File: src/rtl/addsub_smag_ser.sv
// Digit-serial sign-magnitude adder/subtractor: DIGIT bits per clock, LSB first,
// with a second serial pass that negates the difference when a < b.
module addsub_smag_ser #(
    parameter int WIDTH = 16,
    parameter int DIGIT = 4
) (
    input  logic             clk,
    input  logic             rst_n,
    input  logic             start,
    input  logic             op,
    input  logic             acc,
    input  logic [WIDTH-1:0] a,
    input  logic [WIDTH-1:0] b,
    output logic             ready,
    output logic             done,
    output logic [WIDTH-1:0] result,
    output logic             flag
);
    localparam int N  = WIDTH / DIGIT;
    localparam int CW = (N > 1) ? $clog2(N) : 1;

    localparam logic [1:0] S_IDLE  = 2'd0;
    localparam logic [1:0] S_CALC  = 2'd1;
    localparam logic [1:0] S_FIXUP = 2'd2;
    localparam logic [1:0] S_DONE  = 2'd3;

    logic [1:0]       r_state;
    logic [CW-1:0]    r_cnt;
    logic [WIDTH-1:0] r_opa;
    logic [WIDTH-1:0] r_opb;
    logic [WIDTH-1:0] r_part;
    logic             r_carry;
    logic             r_op;
    logic [WIDTH-1:0] r_result;
    logic             r_flag;

    logic                   w_fix;
    logic [DIGIT-1:0]       w_x;
    logic [DIGIT-1:0]       w_y;
    logic                   w_cin;
    logic [DIGIT:0]         w_sum;
    logic [WIDTH+DIGIT-1:0] w_cat;
    logic [WIDTH-1:0]       w_part_next;
    logic                   w_last;

    // One digit adder serves both passes: CALC adds opA + (b or ~b),
    // FIXUP adds ~partial + 0 with carry-in 1 to negate in place.
    always_comb begin
        w_fix       = (r_state == S_FIXUP);
        w_x         = w_fix ? ~r_part[DIGIT-1:0] : r_opa[DIGIT-1:0];
        w_y         = w_fix ? '0 : (r_op ? r_opb[DIGIT-1:0] : ~r_opb[DIGIT-1:0]);
        w_cin       = (r_cnt == '0) ? (w_fix | ~r_op) : r_carry;
        w_sum       = {1'b0, w_x} + {1'b0, w_y} + {{DIGIT{1'b0}}, w_cin};
        w_cat       = {w_sum[DIGIT-1:0], r_part};
        w_part_next = w_cat[WIDTH+DIGIT-1:DIGIT];
        w_last      = (r_cnt == CW'(N - 1));
    end

    always_ff @(posedge clk or negedge rst_n) begin
        if (!rst_n) begin
            r_state  <= S_IDLE;
            r_cnt    <= '0;
            r_opa    <= '0;
            r_opb    <= '0;
            r_part   <= '0;
            r_carry  <= 1'b0;
            r_op     <= 1'b0;
            r_result <= '0;
            r_flag   <= 1'b0;
        end else begin
            case (r_state)
                S_IDLE: begin
                    if (start) begin
                        r_opa   <= acc ? r_result : a;
                        r_opb   <= b;
                        r_op    <= op;
                        r_carry <= 1'b0;
                        r_cnt   <= '0;
                        r_part  <= '0;
                        r_state <= S_CALC;
                    end
                end
                S_CALC: begin
                    r_part  <= w_part_next;
                    r_opa   <= r_opa >> DIGIT;
                    r_opb   <= r_opb >> DIGIT;
                    r_carry <= w_sum[DIGIT];
                    if (w_last) begin
                        r_cnt <= '0;
                        // Subtract without final carry means a < b: negate before publishing.
                        if (r_op || w_sum[DIGIT]) begin
                            r_result <= w_part_next;
                            r_flag   <= r_op & w_sum[DIGIT];
                            r_state  <= S_DONE;
                        end else begin
                            r_state <= S_FIXUP;
                        end
                    end else begin
                        r_cnt <= r_cnt + 1'b1;
                    end
                end
                S_FIXUP: begin
                    r_part  <= w_part_next;
                    r_carry <= w_sum[DIGIT];
                    if (w_last) begin
                        r_cnt    <= '0;
                        r_result <= w_part_next;
                        r_flag   <= 1'b1;
                        r_state  <= S_DONE;
                    end else begin
                        r_cnt <= r_cnt + 1'b1;
                    end
                end
                default: r_state <= S_IDLE;
            endcase
        end
    end

    assign ready  = (r_state == S_IDLE);
    assign done   = (r_state == S_DONE);
    assign result = r_result;
    assign flag   = r_flag;
endmodule
File: config.mk
export PLATFORM = ihp-sg13g2
export DESIGN_NAME = addsub_smag_ser
export DESIGN_NICKNAME = d
export VERILOG_FILES = /design/src/rtl/addsub_smag_ser.sv
export SDC_FILE = /design/constraint.sdc
export NUM_CORES = 1
export LEC_CHECK = 0
export BUFFER_PORTS_ARGS = -buffer_cell sg13g2_buf_2
export CORE_ASPECT_RATIO = 1.75
export CORE_MARGIN = 17
export CORE_UTILIZATION = 51
export DETAILED_ROUTE_END_ITERATION = 16
export GPL_ROUTABILITY_DRIVEN = 0
export GPL_TIMING_DRIVEN = 0
export MAX_ROUTING_LAYER = Metal4
export PLACE_DENSITY = 0.74
export SYNTH_ARGS = -nofsm -noshare
export SYNTH_HDL_FRONTEND = slang
export SYNTH_SLANG_ARGS = --single-unit
export TNS_END_PERCENT = 1
File: constraint.sdc
create_clock -name clk -period 1.9 [get_ports clk]
set_input_delay 0.19 -clock clk [delete_from_list [all_inputs] [get_ports clk]]
set_output_delay 0.19 -clock clk [all_outputs]
set_load 0.005 [all_outputs]
After elaboration in Yosys (flattened, before gate mapping)
Cells that the tools add are included.

Bitwise gates (word level): 5. Equality and inequality tests: 8. $add $sub $neg: 3. Reduce and logical (&&, ||, !) cells: 12. Muxes and demuxes: 29.

Operators by type and width (count): case mux 16 bit (2 select lines) (4); 2-to-1 mux 16 bit (7); 2-to-1 mux 4 bit (3); 2-to-1 mux 2 bit (5); NOT 4 bit (2); == test 2 bit, second input constant (3); 2-to-1 mux 1 bit (6); inequality test 2 bit, second input constant (3); case mux 2 bit (3 select lines) (1); AND reduction 2 bit (3); nonzero test 2 bit (3); adder 4 x 4 -> 5 bit (1); adder 5 x 1 -> 5 bit (1); zero test 2 bit (2); case mux 1 bit (2 select lines) (2); case mux 2 bit (2 select lines) (1); AND reduction 4 bit (1); AND reduction 3 bit (1); adder 2 x 1 -> 2 bit, second input constant (1); == test 2 x 1 -> 1 bit, second input constant (1); inequality test 2 x 1 -> 1 bit, second input constant (1); OR reduction 2 bit (1); AND 1 bit (1); logical OR 1 bit (1); 2 further kinds (2).

Word-level logic and storage cells: 66. Output and inout bits: 19. Bits of input ports: 37. Flip-flop bits (word level): 71.

Longest topological paths before layout
Gate-level depths: netlist (run 1).

Depth in word-level cells: 9. Mapped depth: 9. Mapped depth without buffers: 7.

Worst setup path before layout (run 1)
Ideal clock, no wire load.

Path kind: flip-flop to flip-flop. Start point: register r_op. End point: register r_result[12] (netlist: result[12]). Buffers on the path: 2. Setup slack: 0.472 ns. Stages on the path, launching flop included: 9. Data arrival time: 1.306 ns. Period minus slack after synthesis: 1.428 ns. Setup time: 0.122 ns. Path through: dfrbpq_1 buf_16 xor2_1 nor2_1 a221oi_1 a221oi_1 a21oi_2 buf_8 mux2_1.

Longest elaborated chain between the ends: 7.

RTL lines: from (decl) (line 33) `logic r_op;`; from (signal assigned) (line 76) `r_op <= op;`; 2-to-1 mux 4 bit or NOT 1 bit (tied branches) (line 51, 52); 2-to-1 mux 4 bit or OR 1 bit (tied branches) (line 51, 52); adder 4 x 4 -> 5 bit or 2-to-1 mux 1 bit (tied branches) (line 53, 52); adder 5 x 1 -> 5 bit (line 53) `w_sum = {1'b0, w_x} + {1'b0, w_y} + {{DIGIT{1'b0}}, w_cin};`; 2-to-1 mux 16 bit or logical OR 1 bit (tied branches) (line 91) `if (r_op || w_sum[DIGIT]) begin`; 2-to-1 mux 16 bit or inequality test 2 bit (tied branches); case mux 16 bit (2 select lines) or AND reduction 4 bit (tied branches); to (signal assigned) (line 92) `r_result <= w_part_next;`; to (signal assigned) (line 107) `r_result <= w_part_next;`; to (decl) (line 34) `logic [WIDTH-1:0] r_result;`.

Several ways; a longest one is shown, not always the timed one. The select of a mux whose other input is x is not followed. A chain may end at the register's enable or synchronous reset.

Worst setup path after layout (run 1)
Start point: register r_op. End point: register r_result[11] (netlist: result[11]).

Longest elaborated chain between the ends: 7.

RTL lines (line): 2-to-1 mux 4 bit or NOT 1 bit (tied branches) (51, 52); 2-to-1 mux 4 bit or OR 1 bit (tied branches) (51, 52); adder 4 x 4 -> 5 bit or 2-to-1 mux 1 bit (tied branches) (53, 52); adder 5 x 1 -> 5 bit (53); logical OR 1 bit (*) (91); inequality test 2 bit (no source line) (*); AND reduction 4 bit (no source line) (*).

Every way passes the cells marked *; elsewhere a longest branch is shown, timed or not.

==> flow_summary.rst, run 1 <==
.. list-table::
   :header-rows: 1

   * - Metric
     - Value
   * - Result of the run
     - complete, but fails checks
   * - Violated checks
     - max-fanout violations
   * - Switching share of power
     - 0.302
   * - Actual slew at the worst max-slew pin
     - 0.354 ns
   * - Max-fanout violation count
     - 1
   * - Initial core utilization
     - 0.524
   * - Clock Latency Late Sink
     - 0.29 ns
   * - Count of fill cells added during filler insertion
     - 631
   * - Number of nets in the finished design
     - 529
   * - Post-placement cell count
     - 470
   * - DRT antenna net count
     - 0
   * - Worst Setup Start Kind
     - flop
   * - Post-synth design cell area
     - roughly 6600 um2
   * - Routing usage on Metal3
     - 0.125
   * - Power share of the combinational group
     - 0.335
   * - Final non-filler cell total
     - 499
   * - Period utilisation layout
     - 0.931
   * - Class of the worst hold path
     - in2reg
   * - Multi-input logic area
     - between 2000 and 3000 um2
   * - Warning count from the yosys run
     - 1
   * - Share of total power in sequential cells
     - 0.431
   * - Wire length of the first global-routing pass
     - 22700 um
   * - Standard cell core area
     - 12700 um2
   * - Internal power of the cells
     - 5.33 mW
   * - Count of TritonRoute iterations in the first routing pass
     - 4
   * - RSZ-0062 raised after global routing
     - false
   * - Setup Crit Path Kind
     - reg2reg
   * - Routed via count divided by cell count
     - roughly 6.6
   * - Total clock sinks
     - between 70 and 80
   * - Power density relative to cell area
     - ~930 nW/um2
   * - Share of final-layout standard cells stronger than drive strength 1
     - 0.160
   * - Vias
     - 3304
   * - Finished Core Util
     - 0.646
   * - Switching power total
     - ~2.3 mW
   * - Worst VDD drop
     - approximately 6.9 mV
   * - Cells after synthesis
     - 383
   * - Antenna violations before repair
     - 0
   * - IO Port Bufs
     - 54
   * - Boundary Pins
     - 56
   * - Chip Height
     - 185 um
   * - Detailed-route DRC error count
     - 0
   * - Final global-route overflow total
     - 0
   * - Number of global-route vias before repair
     - 3259
   * - Highest achievable clock rate
     - 565 MHz
   * - DRT Wirelength
     - ~15000 um
   * - Number of setup violations in the final report
     - 0
   * - Sequential standard cell area
     - about 3500 um2
   * - Most frequent standard cell in the layout excluding fill and tap cells
     - sg13g2_dfrbpq_1
   * - H-tree level count
     - 4
   * - LEAKAGE
     - 336 nW
   * - Bufs on Longest Clock Path
     - 2
   * - Post-DP HPWL
     - between 10000 and 15000 um
   * - CP Data Arrival Time
     - 1.94 ns
   * - Max-cap violation count
     - 0
   * - Metal4 Use GR
     - 0.0108
   * - Global-route Metal2 utilization
     - 0.261
   * - Maximum number of pins on one net before global-route repair
     - 17
   * - Highest net fanout along the worst path
     - 8
   * - Wire per inst
     - between 20 and 30 um
   * - Required time of the critical path
     - 2.07 ns
   * - TritonCTS Buffers
     - 17
   * - Number of nets in the synthesized netlist
     - 420
   * - TritonCTS clock tree
     - built
   * - Share of synthesized area occupied by flip-flops and latches
     - 0.524
   * - Die footprint
     - about 22000 um2
   * - Clock-pin slew on the worst setup and hold paths
     - 0.03 ns
   * - Avg Inst Size Synth
     - 17.3 um2
   * - Post-layout minimum cycle time
     - 1.77 ns
   * - Total Routing Usage GR
     - 0.132
   * - DIE WIDTH
     - 120 um
   * - Top library cells by usage in the layout, fill and taps aside
     - sg13g2_dfrbpq_1, sg13g2_buf_2, sg13g2_buf_1, sg13g2_o21ai_1, sg13g2_a22oi_1
   * - Number of library cell types mapped by synthesis
     - 26
   * - Most used routing layer
     - Metal2
   * - Root Driver
     - sg13g2_buf_8
   * - Total power of the final layout
     - 7.64 mW
   * - Clock group share of total power
     - 0.234
   * - Fin Hold WS
     - 0.0803 ns
   * - Clock Skew
     - 0.00451 ns
   * - Final number of hold-violating endpoints
     - 0
   * - TAP cells
     - 0
   * - Flop and latch count out of synthesis
     - 71
   * - Std-Cell Rows
     - 39
   * - Ant diodes
     - 0
   * - Kind of capture point of the worst setup path
     - flop
   * - Max-slew violation count
     - 0
   * - Post-synthesis to final-layout area growth
     - 23.4%
   * - CTS Hold Buffers Added
     - 0
   * - Worst slew margin relative to its limit
     - 0.859
   * - Iteration-0 DRC count of the detailed router
     - 274
registers in the layout, indices dropped and copies added (netlist names):
signal   count
r_opa       16
r_opb       16
r_part      16
result      16
r_cnt        2
r_state      2
flag         1
r_carry      1
r_op         1
cell type report:
type / count / area share
sequential: 71 / 0.425
clock buffer: 17 / 0.0915
inverter: 25 / 0.0166
multi-input combinational: 264 / 0.342
timing repair buffer: 90 / 0.0924
buffer: 23 / 0.0270
clock inverter: 9 / 0.00598
synth_stat cells:
cell type | n | area [um2]
sg13g2_a221oi_1 | 8 | 116
sg13g2_a21o_1 | 3 | 38.1
sg13g2_nor3_1 | 7 | 63.5
sg13g2_buf_1 | 21 | 152
sg13g2_and2_1 | 15 | 136
sg13g2_nand3_1 | 5 | 45.4
sg13g2_nor2_1 | 18 | 131
sg13g2_o21ai_1 | 39 | 354
sg13g2_nand2_2 | 1 | 10.9
sg13g2_a21oi_1 | 26 | 236
sg13g2_buf_8 | 1 | 23.6
sg13g2_or2_1 | 6 | 54.4
sg13g2_nand2b_2 | 1 | 14.5
sg13g2_xnor2_1 | 6 | 87.1
sg13g2_dfrbpq_1 | 71 | 3480
sg13g2_nor3_2 | 1 | 16.3
sg13g2_a21oi_2 | 1 | 14.5
sg13g2_inv_1 | 25 | 136
sg13g2_buf_16 | 1 | 45.4
sg13g2_nand2b_1 | 6 | 54.4
sg13g2_nand3b_1 | 2 | 25.4
sg13g2_nor2b_1 | 8 | 72.6
sg13g2_mux2_1 | 31 | 562
sg13g2_xor2_1 | 7 | 102
sg13g2_a22oi_1 | 37 | 401
sg13g2_nand2_1 | 36 | 261
power by group through the flow:
stage / registers, mW / logic (mW) / clock network [mW]
finish: 3.29 / 2.56 / 1.79
global route: 3.35 / 2.81 / 1.86
CTS: 3.29 / 2.53 / 1.80
detailed placement: 3.31 / 2.46 / 0
global placement: 3.29 / 2.29 / 0
floorplan: 3.16 / 1.72 / 0
worst paths after layout:
check	startpoint	endpoint	cells after the start	slack, ns
setup / recovery	r_op$_DFFE_PN0P_	result[11]$_DFFE_PN0P_	10	0.13
hold / removal	b[12]	r_opb[12]$_DFFE_PN0P_	3	0.08
setup reg to reg	r_op$_DFFE_PN0P_	result[11]$_DFFE_PN0P_	10	0.13
hold reg to reg	r_opb[9]$_DFFE_PN0P_	r_opb[9]$_DFFE_PN0P_	2	0.28
max in group asynchronous	rst_n	r_opb[7]$_DFFE_PN0P_	4	0.94
min in group asynchronous	rst_n	result[0]$_DFFE_PN0P_	2	0.26
stage by stage:
step                setup TNS (ns)  setup slack (ns)  area (um2)
floorplan                        0             0.472        6630
global placement                 0             0.145        7120
detailed placement           -2.49            -0.305        7360
CTS                              0            0.0590        8190
global route                     0            0.0164        8190
finish                           0             0.131        8190
worst max-delay path: stages, from the launching register on:
cell and delay [ns]:
sg13g2_dfrbpq_1 0.21, sg13g2_buf_16 0.09, sg13g2_buf_2 0.14, sg13g2_xnor2_1 0.16, sg13g2_xor2_1 0.19, sg13g2_a22oi_1 0.11
sg13g2_a221oi_1 0.18, sg13g2_a21oi_2 0.16, sg13g2_buf_8 0.11, sg13g2_buf_2 0.14, sg13g2_mux2_1 0.16
logic make-up (layout without fill, tap and decap cells):
| kind of cell | Yosys count | count (layout) | synth area share |
|---|---|---|---|
| compound gates | 114 | 114 | 0.175 |
| flops | 71 | 71 | 0.524 |
| xor+xnor | 13 | 13 | 0.0285 |
| simple gates | 106 | 106 | 0.134 |
| buf+inv | 48 | 164 | 0.0539 |
| mux | 31 | 31 | 0.0848 |
routing by layer:
metal   up-vias  wire length, um
Metal3      128             5530
Metal2     1548             7990
Metal4        0             1170
Metal5        -                0
Metal1     1628                -
timing repair:
item / 4_1_cts / 5_1_grt
setup endpoints to repair: 12 / 8
cloned: 0 / 0
setup buffers: 3 / 0
resized for setup: 1 / 1
pin swaps: 3 / 0
Note: power is estimated with default switching activity, not from simulation.
==> run 2: changes to the inputs <==
--- a/config.mk
+++ b/config.mk
@@ -13,7 +13,7 @@
 export GPL_ROUTABILITY_DRIVEN = 0
 export GPL_TIMING_DRIVEN = 0
 export MAX_ROUTING_LAYER = Metal4
-export PLACE_DENSITY = 0.74
+export PLACE_DENSITY = 0.86
 export SYNTH_ARGS = -nofsm -noshare
 export SYNTH_HDL_FRONTEND = slang
 export SYNTH_SLANG_ARGS = --single-unit
==> run 2 against run 1 <==
Critical endpoint is now result[13]$_DFFE_PN0P_. Largest cell class unchanged. Highest routed layer unchanged. Global-route usage rose by 0.33 points. First-iteration DRC count rose by 0.36%. Critical path depth did not move. The run still ends with max-fanout violations unresolved. Routed wire length rose by 3.7%. Clock skew rose by 0.0028 ns. Largest power group unchanged.
==> flow_summary.rst, run 2 (synthesis results as in run 1) <==
.. list-table::
   :header-rows: 1

   * - Metric
     - Value
   * - Most used routing layer
     - Metal2
   * - Final number of hold-violating endpoints
     - 0
   * - Maximum number of pins on one net before global-route repair
     - 17
   * - TritonCTS Buffers
     - 17
   * - DRT antenna net count
     - 0
   * - Total Routing Usage GR
     - 0.135
   * - Max-cap violation count
     - 0
   * - CP Data Arrival Time
     - 1.95 ns
   * - TAP cells
     - 0
   * - Post-layout minimum cycle time
     - 1.78 ns
   * - Total non-filler cell area in the finished layout
     - 8220 um2
   * - Antenna violations before repair
     - 0
   * - Period utilisation layout
     - 0.936
   * - Fin Hold WS
     - 0.0792 ns
   * - Final non-filler cell total
     - 502
   * - Clock Latency Late Sink
     - 0.29 ns
   * - Result of the run
     - complete, but fails checks
   * - Post-DP HPWL
     - 11400 um
   * - Root Driver
     - sg13g2_buf_8
   * - Metal4 Use GR
     - 0.0141
   * - Number of global-route vias before repair
     - 3380
   * - Max-slew violation count
     - 0
   * - RSZ-0062 raised after global routing
     - false
   * - Post-placement cell count
     - 471
   * - Highest net fanout along the worst path
     - 8
   * - Number of setup violations in the final report
     - 0
   * - Initial core utilization
     - 0.524
   * - TritonCTS clock tree
     - built
   * - Cell area after placement
     - 7370 um2
   * - Setup Crit Path Kind
     - reg2reg
   * - Wire per inst
     - 30.3 um
   * - Worst slew margin relative to its limit
     - 0.864
   * - Class of the worst hold path
     - in2reg
   * - Wire length of the first global-routing pass
     - 23600 um
   * - Top library cells by usage in the layout, fill and taps aside
     - sg13g2_dfrbpq_1, sg13g2_buf_1, sg13g2_buf_2, sg13g2_o21ai_1, sg13g2_a22oi_1
   * - LEAKAGE
     - 347 nW
   * - Standard cell core area
     - 12700 um2
   * - Worst VDD drop
     - 10.2 mV
   * - Bufs on Longest Clock Path
     - 2
   * - Std-Cell Rows
     - 39
   * - Kind of capture point of the worst setup path
     - flop
   * - Boundary Pins
     - 56
   * - Max-fanout violation count
     - 1
   * - Vias
     - 3523
   * - Detailed-route DRC error count
     - 0
   * - Routing usage on Metal3
     - 0.125
   * - Count of TritonRoute iterations in the first routing pass
     - 5
   * - Actual slew at the worst max-slew pin
     - around 0.34 ns
   * - H-tree level count
     - 4
   * - Die footprint
     - 22200 um2
   * - DIE WIDTH
     - 120 um
   * - Required time of the critical path
     - 2.07 ns
   * - DRT Wirelength
     - approximately 15000 um
   * - Chip Height
     - 185 um
   * - Violated checks
     - max-fanout violations
   * - Clock Skew
     - 0.00726 ns
   * - Share of final-layout standard cells stronger than drive strength 1
     - 0.159
   * - Total power of the final layout
     - 7.70 mW
   * - Highest achievable clock rate
     - 562 MHz
   * - Ant diodes
     - 0
   * - Iteration-0 DRC count of the detailed router
     - 275
   * - Finished Core Util
     - 0.649
   * - Number of nets in the finished design
     - 532
   * - Global-route Metal2 utilization
     - 0.269
   * - Post-synthesis to final-layout area growth
     - 23.9%
   * - IO Port Bufs
     - 54
   * - Total clock sinks
     - 71
   * - Final global-route overflow total
     - 0
   * - Routed via count divided by cell count
     - 7.02
   * - Most frequent standard cell in the layout excluding fill and tap cells
     - sg13g2_dfrbpq_1
   * - Worst Setup Start Kind
     - flop
   * - Power density relative to cell area
     - 938 nW/um2
   * - Clock-pin slew on the worst setup and hold paths
     - 0.03 ns
run 2: layout make-up:
type / count / area (um2)
Buffer: 23 / 221
Clock buffer: 17 / 749
Clock inverter: 9 / 49.0
Fill cell: 571 / 4450
Inverter: 25 / 136
Multi-Input combinational cell: 264 / 2800
Sequential cell: 71 / 3480
Timing Repair Buffer: 93 / 784
run 2: path summary, 6_finish.rpt:
check | from | to | slack [ns] | cells after the start
min in group asynchronous | rst_n | result[0]$_DFFE_PN0P_ | 0.36 | 3
setup reg to reg | r_op$_DFFE_PN0P_ | result[13]$_DFFE_PN0P_ | 0.12 | 10
max in group asynchronous | rst_n | r_part[7]$_DFFE_PN0P_ | 0.98 | 5
hold / removal | b[15] | r_opb[15]$_DFFE_PN0P_ | 0.08 | 3
setup / recovery | r_op$_DFFE_PN0P_ | result[13]$_DFFE_PN0P_ | 0.12 | 10
hold reg to reg | r_opb[4]$_DFFE_PN0P_ | r_opb[4]$_DFFE_PN0P_ | 0.28 | 2
run 2: worst max-delay path, stage by stage, from the launching register on:
cell and delay, ns:
sg13g2_dfrbpq_1 0.21, sg13g2_buf_16 0.09, sg13g2_buf_2 0.13, sg13g2_xnor2_1 0.14, sg13g2_xor2_1 0.18, sg13g2_a22oi_1 0.10, sg13g2_a221oi_1 0.20, sg13g2_a21oi_2 0.17
sg13g2_buf_8 0.11, sg13g2_buf_2 0.14, sg13g2_mux2_1 0.16
run 2: report_power, final:
| part | internal [mW] | switching (mW) | total (mW) |
|---|---|---|---|
| logic | 1.14 | 1.47 | 2.61 |
| clock network | 1.27 | 0.513 | 1.79 |
| registers | 2.93 | 0.378 | 3.31 |
run 2: per-layer routing:
metal / routed length (um) / share of wire
Metal5: 0 / 0
Metal2: 8000 / 0.53
Metal3: 5550 / 0.36
Metal4: 1690 / 0.11
run 2: what timing repair did:
action | CTS | global route
resized for setup | 1 | 2
endpoints found under the hold margin | 0 | 0
setup endpoints to repair | 11 | 9
setup buffers | 2 | 3
hold buffers | 0 | 0
pin swaps | 3 | 3
run 2: stage by stage:
step                      setup WS (ns)  setup TNS [ns]
final                             0.121               0
after global routing             0.0263               0
after CTS                        0.0360               0
after detailed placement         -0.294           -2.35
after global placement            0.222               0
after floorplan                   0.472               0
==> run 3: changes to the inputs <==
--- a/config.mk
+++ b/config.mk
@@ -12,6 +12,7 @@
 export DETAILED_ROUTE_END_ITERATION = 16
 export GPL_ROUTABILITY_DRIVEN = 0
 export GPL_TIMING_DRIVEN = 0
+export HOLD_SLACK_MARGIN = 0.1
 export MAX_ROUTING_LAYER = Metal4
 export PLACE_DENSITY = 0.86
 export SYNTH_ARGS = -nofsm -noshare
==> run 3 against run 2 <==
The run still ends with max-fanout violations unresolved. Global-route usage up 0.73 points. Non-clock buffer count grew 12. Count of clock-buffer cells in the layout did not move. Die area unchanged. Utilization grew 1.5 points. Total power up 0.89%. Register-to-register slack about the same. Fmax grew 0.76%. First-iteration DRC count increased by 20%. Routed wire length grew 5.6%. Setup slack gained 0.013 ns. Clock power is essentially flat. Critical path type unchanged. Critical endpoint unchanged. Highest routed layer unchanged.
==> flow_summary.rst, run 3 (synthesis results as in run 1) <==
.. list-table::
   :header-rows: 1

   * - Metric
     - Value
   * - Setup Crit Path Kind
     - reg2reg
   * - Clock Skew
     - approximately 0.0054 ns
   * - Final global-route overflow total
     - 0
   * - Total negative slack
     - 0 ns
   * - Total clock sinks
     - 71
   * - Max-slew violation count
     - 0
   * - Chip Height
     - ~180 um
   * - Number of nets in the finished design
     - 544
   * - Worst slew margin relative to its limit
     - 0.861
   * - Initial core utilization
     - 0.524
   * - Violated checks
     - max-fanout violations
   * - Metal4 WL
     - 2050 um
   * - Std-Cell Rows
     - 39
   * - Power density relative to cell area
     - 924 nW/um2
   * - Finished Core Util
     - 0.664
   * - Actual slew at the worst max-slew pin
     - ~0.35 ns
   * - Detailed-route DRC error count
     - 0
   * - Routed length on Metal2
     - 8260 um
   * - Final number of hold-violating endpoints
     - 0
   * - Ant diodes
     - 0
   * - Highest achievable clock rate
     - 566 MHz
   * - Switching share of power
     - 0.311
   * - Clock group share of total power
     - 0.231
   * - R2R depth
     - 10
   * - TAP cells
     - 0
   * - Worst Setup Start Kind
     - flop
   * - Power share of the combinational group
     - 0.343
   * - Number of setup violations in the final report
     - 0
   * - Iteration-0 DRC count of the detailed router
     - 330
   * - Post-placement cell count
     - approximately 470
   * - Post-DP HPWL
     - between 10000 and 15000 um
   * - Share of total power in sequential cells
     - 0.427
   * - CP max stage delay
     - 0.21 ns
   * - Clock-pin slew on the worst setup and hold paths
     - approximately 0.030 ns
   * - Antenna violations before repair
     - 0
   * - IO Port Bufs
     - 54
   * - Post-layout minimum cycle time
     - 1.77 ns
   * - Vias
     - 3622
   * - Number of cells on the worst hold path
     - 3
   * - CP Data Arrival Time
     - 1.93 ns
   * - Boundary Pins
     - 56
   * - Uppermost routed layer
     - Metal4
   * - Bufs on Longest Clock Path
     - 2
   * - Most frequent standard cell in the layout excluding fill and tap cells
     - sg13g2_dfrbpq_1
   * - Top library cells by usage in the layout, fill and taps aside
     - sg13g2_dfrbpq_1, sg13g2_buf_1, sg13g2_buf_2, sg13g2_o21ai_1, sg13g2_a22oi_1
   * - Post-synthesis to final-layout area growth
     - 26.8%
   * - Result of the run
     - complete, but fails checks
   * - TritonCTS Buffers
     - 17
   * - Root Driver
     - sg13g2_buf_8
   * - Clock Latency Late Sink
     - 0.29 ns
   * - Count of TritonRoute iterations in the first routing pass
     - 5
   * - DIE WIDTH
     - about 120 um
   * - Switching power total
     - around 2.4 mW
   * - Class of the worst hold path
     - in2reg
   * - Kind of capture point of the worst setup path
     - flop
   * - Cell type of the slowest stage on the worst timing path
     - sg13g2_dfrbpq_1
   * - Chain of cells forming the critical path
     - buf_16 -> buf_2 -> xor2_1 -> nor3_1 -> a221oi_1 -> a221oi_1 -> a21oi_2 -> buf_8 -> buf_2 -> mux2_1
   * - Required time of the critical path
     - 2.07 ns
   * - Number of global-route vias before repair
     - 3494
   * - DRT antenna net count
     - 0
   * - Fin Hold WS
     - around 0.12 ns
   * - Standard cell core area
     - 12700 um2
   * - Final non-filler cell total
     - 514
   * - Total Routing Usage GR
     - 0.142
   * - Worst VDD drop
     - 10.2 mV
   * - Share of final-layout standard cells stronger than drive strength 1
     - 0.156
   * - Period utilisation layout
     - 0.929
   * - Highest net fanout along the worst path
     - 8
   * - TritonCTS clock tree
     - built
   * - DRT Wirelength
     - 16100 um
   * - Max-fanout violation count
     - 1
   * - Max-cap violation count
     - 0
   * - RSZ-0062 raised after global routing
     - false
   * - Die footprint
     - ~22000 um2
   * - Total length of routed Metal3 wires
     - 5780 um
   * - Routed via count divided by cell count
     - 7.05
   * - LEAKAGE
     - between 300 and 400 nW
   * - Wire per inst
     - 31.3 um
   * - Final Worst Setup Slack
     - 0.135 ns
   * - H-tree level count
     - 4
   * - Maximum number of pins on one net before global-route repair
     - 17
   * - Internal power of the cells
     - 5.36 mW
   * - Wire length of the first global-routing pass
     - 24800 um
   * - Worst Setup Slack post-DPL
     - -0.294 ns
==> run 3: power by group through the flow <==
stage,Combinational [mW],Clock (mW),Sequential [mW]
after floorplan,1.72,0,3.16
after global placement,2.26,0,3.29
after detailed placement,2.46,0,3.31
after CTS,2.54,1.80,3.31
after global routing,2.89,1.86,3.36
final,2.66,1.79,3.32
==> run 3: critical path, delay by kind of cell (launching register included) <==
kind / cells / cell delay [ns]
simple gates: 1 / 0.08
flops: 1 / 0.21
compound gates: 3 / 0.46
xor+xnor: 1 / 0.21
mux: 1 / 0.20
buf+inv: 4 / 0.48
==> run 3: what timing repair did <==
item / 4_1_cts / 5_1_grt
setup buffers: 2 / 3
hold buffers: 11 / 1
endpoints found under the setup margin: 11 / 10
pin swaps: 3 / 3
endpoints found under the hold margin: 11 / 1
resized for setup: 1 / 2
==> run 3: metrics by stage <==
| step | power (mW) | area, um2 |
|---|---|---|
| final | 7.77 | 8410 |
| after global routing | 8.12 | 8410 |
| after CTS | 7.65 | 8370 |
| after detailed placement | 5.77 | 7370 |
| after global placement | 5.55 | 7120 |
| after floorplan | 4.88 | 6630 |
==> run 3: final timing paths <==
path                                            from                      to  slack [ns]
min in group asynchronous                      rst_n   result[0]$_DFFE_PN0P_        0.38
worst min register to register  r_opb[4]$_DFFE_PN0P_    r_opb[4]$_DFFE_PN0P_        0.28
worst max-delay path                r_op$_DFFE_PN0P_  result[13]$_DFFE_PN0P_        0.13
worst min-delay path                            b[3]    r_opb[3]$_DFFE_PN0P_        0.12
worst max register to register      r_op$_DFFE_PN0P_  result[13]$_DFFE_PN0P_        0.13
max in group asynchronous                      rst_n   result[7]$_DFFE_PN0P_        0.97
==> run 3: layout make-up <==
type | count | area [um2]
multi-input combinational | 264 | 2800
clock buffer | 17 | 749
inverter | 25 | 136
sequential | 71 | 3480
fill | 545 | 4250
buffer | 23 | 221
timing repair buffer | 105 | 980
clock inverter | 9 | 49.0
==> run 3: metal layers <==
metal,up-vias,global-route usage
Metal1,1664,-
Metal3,280,0.129
Metal5,-,-
Metal2,1678,0.286
Metal4,0,0.0156
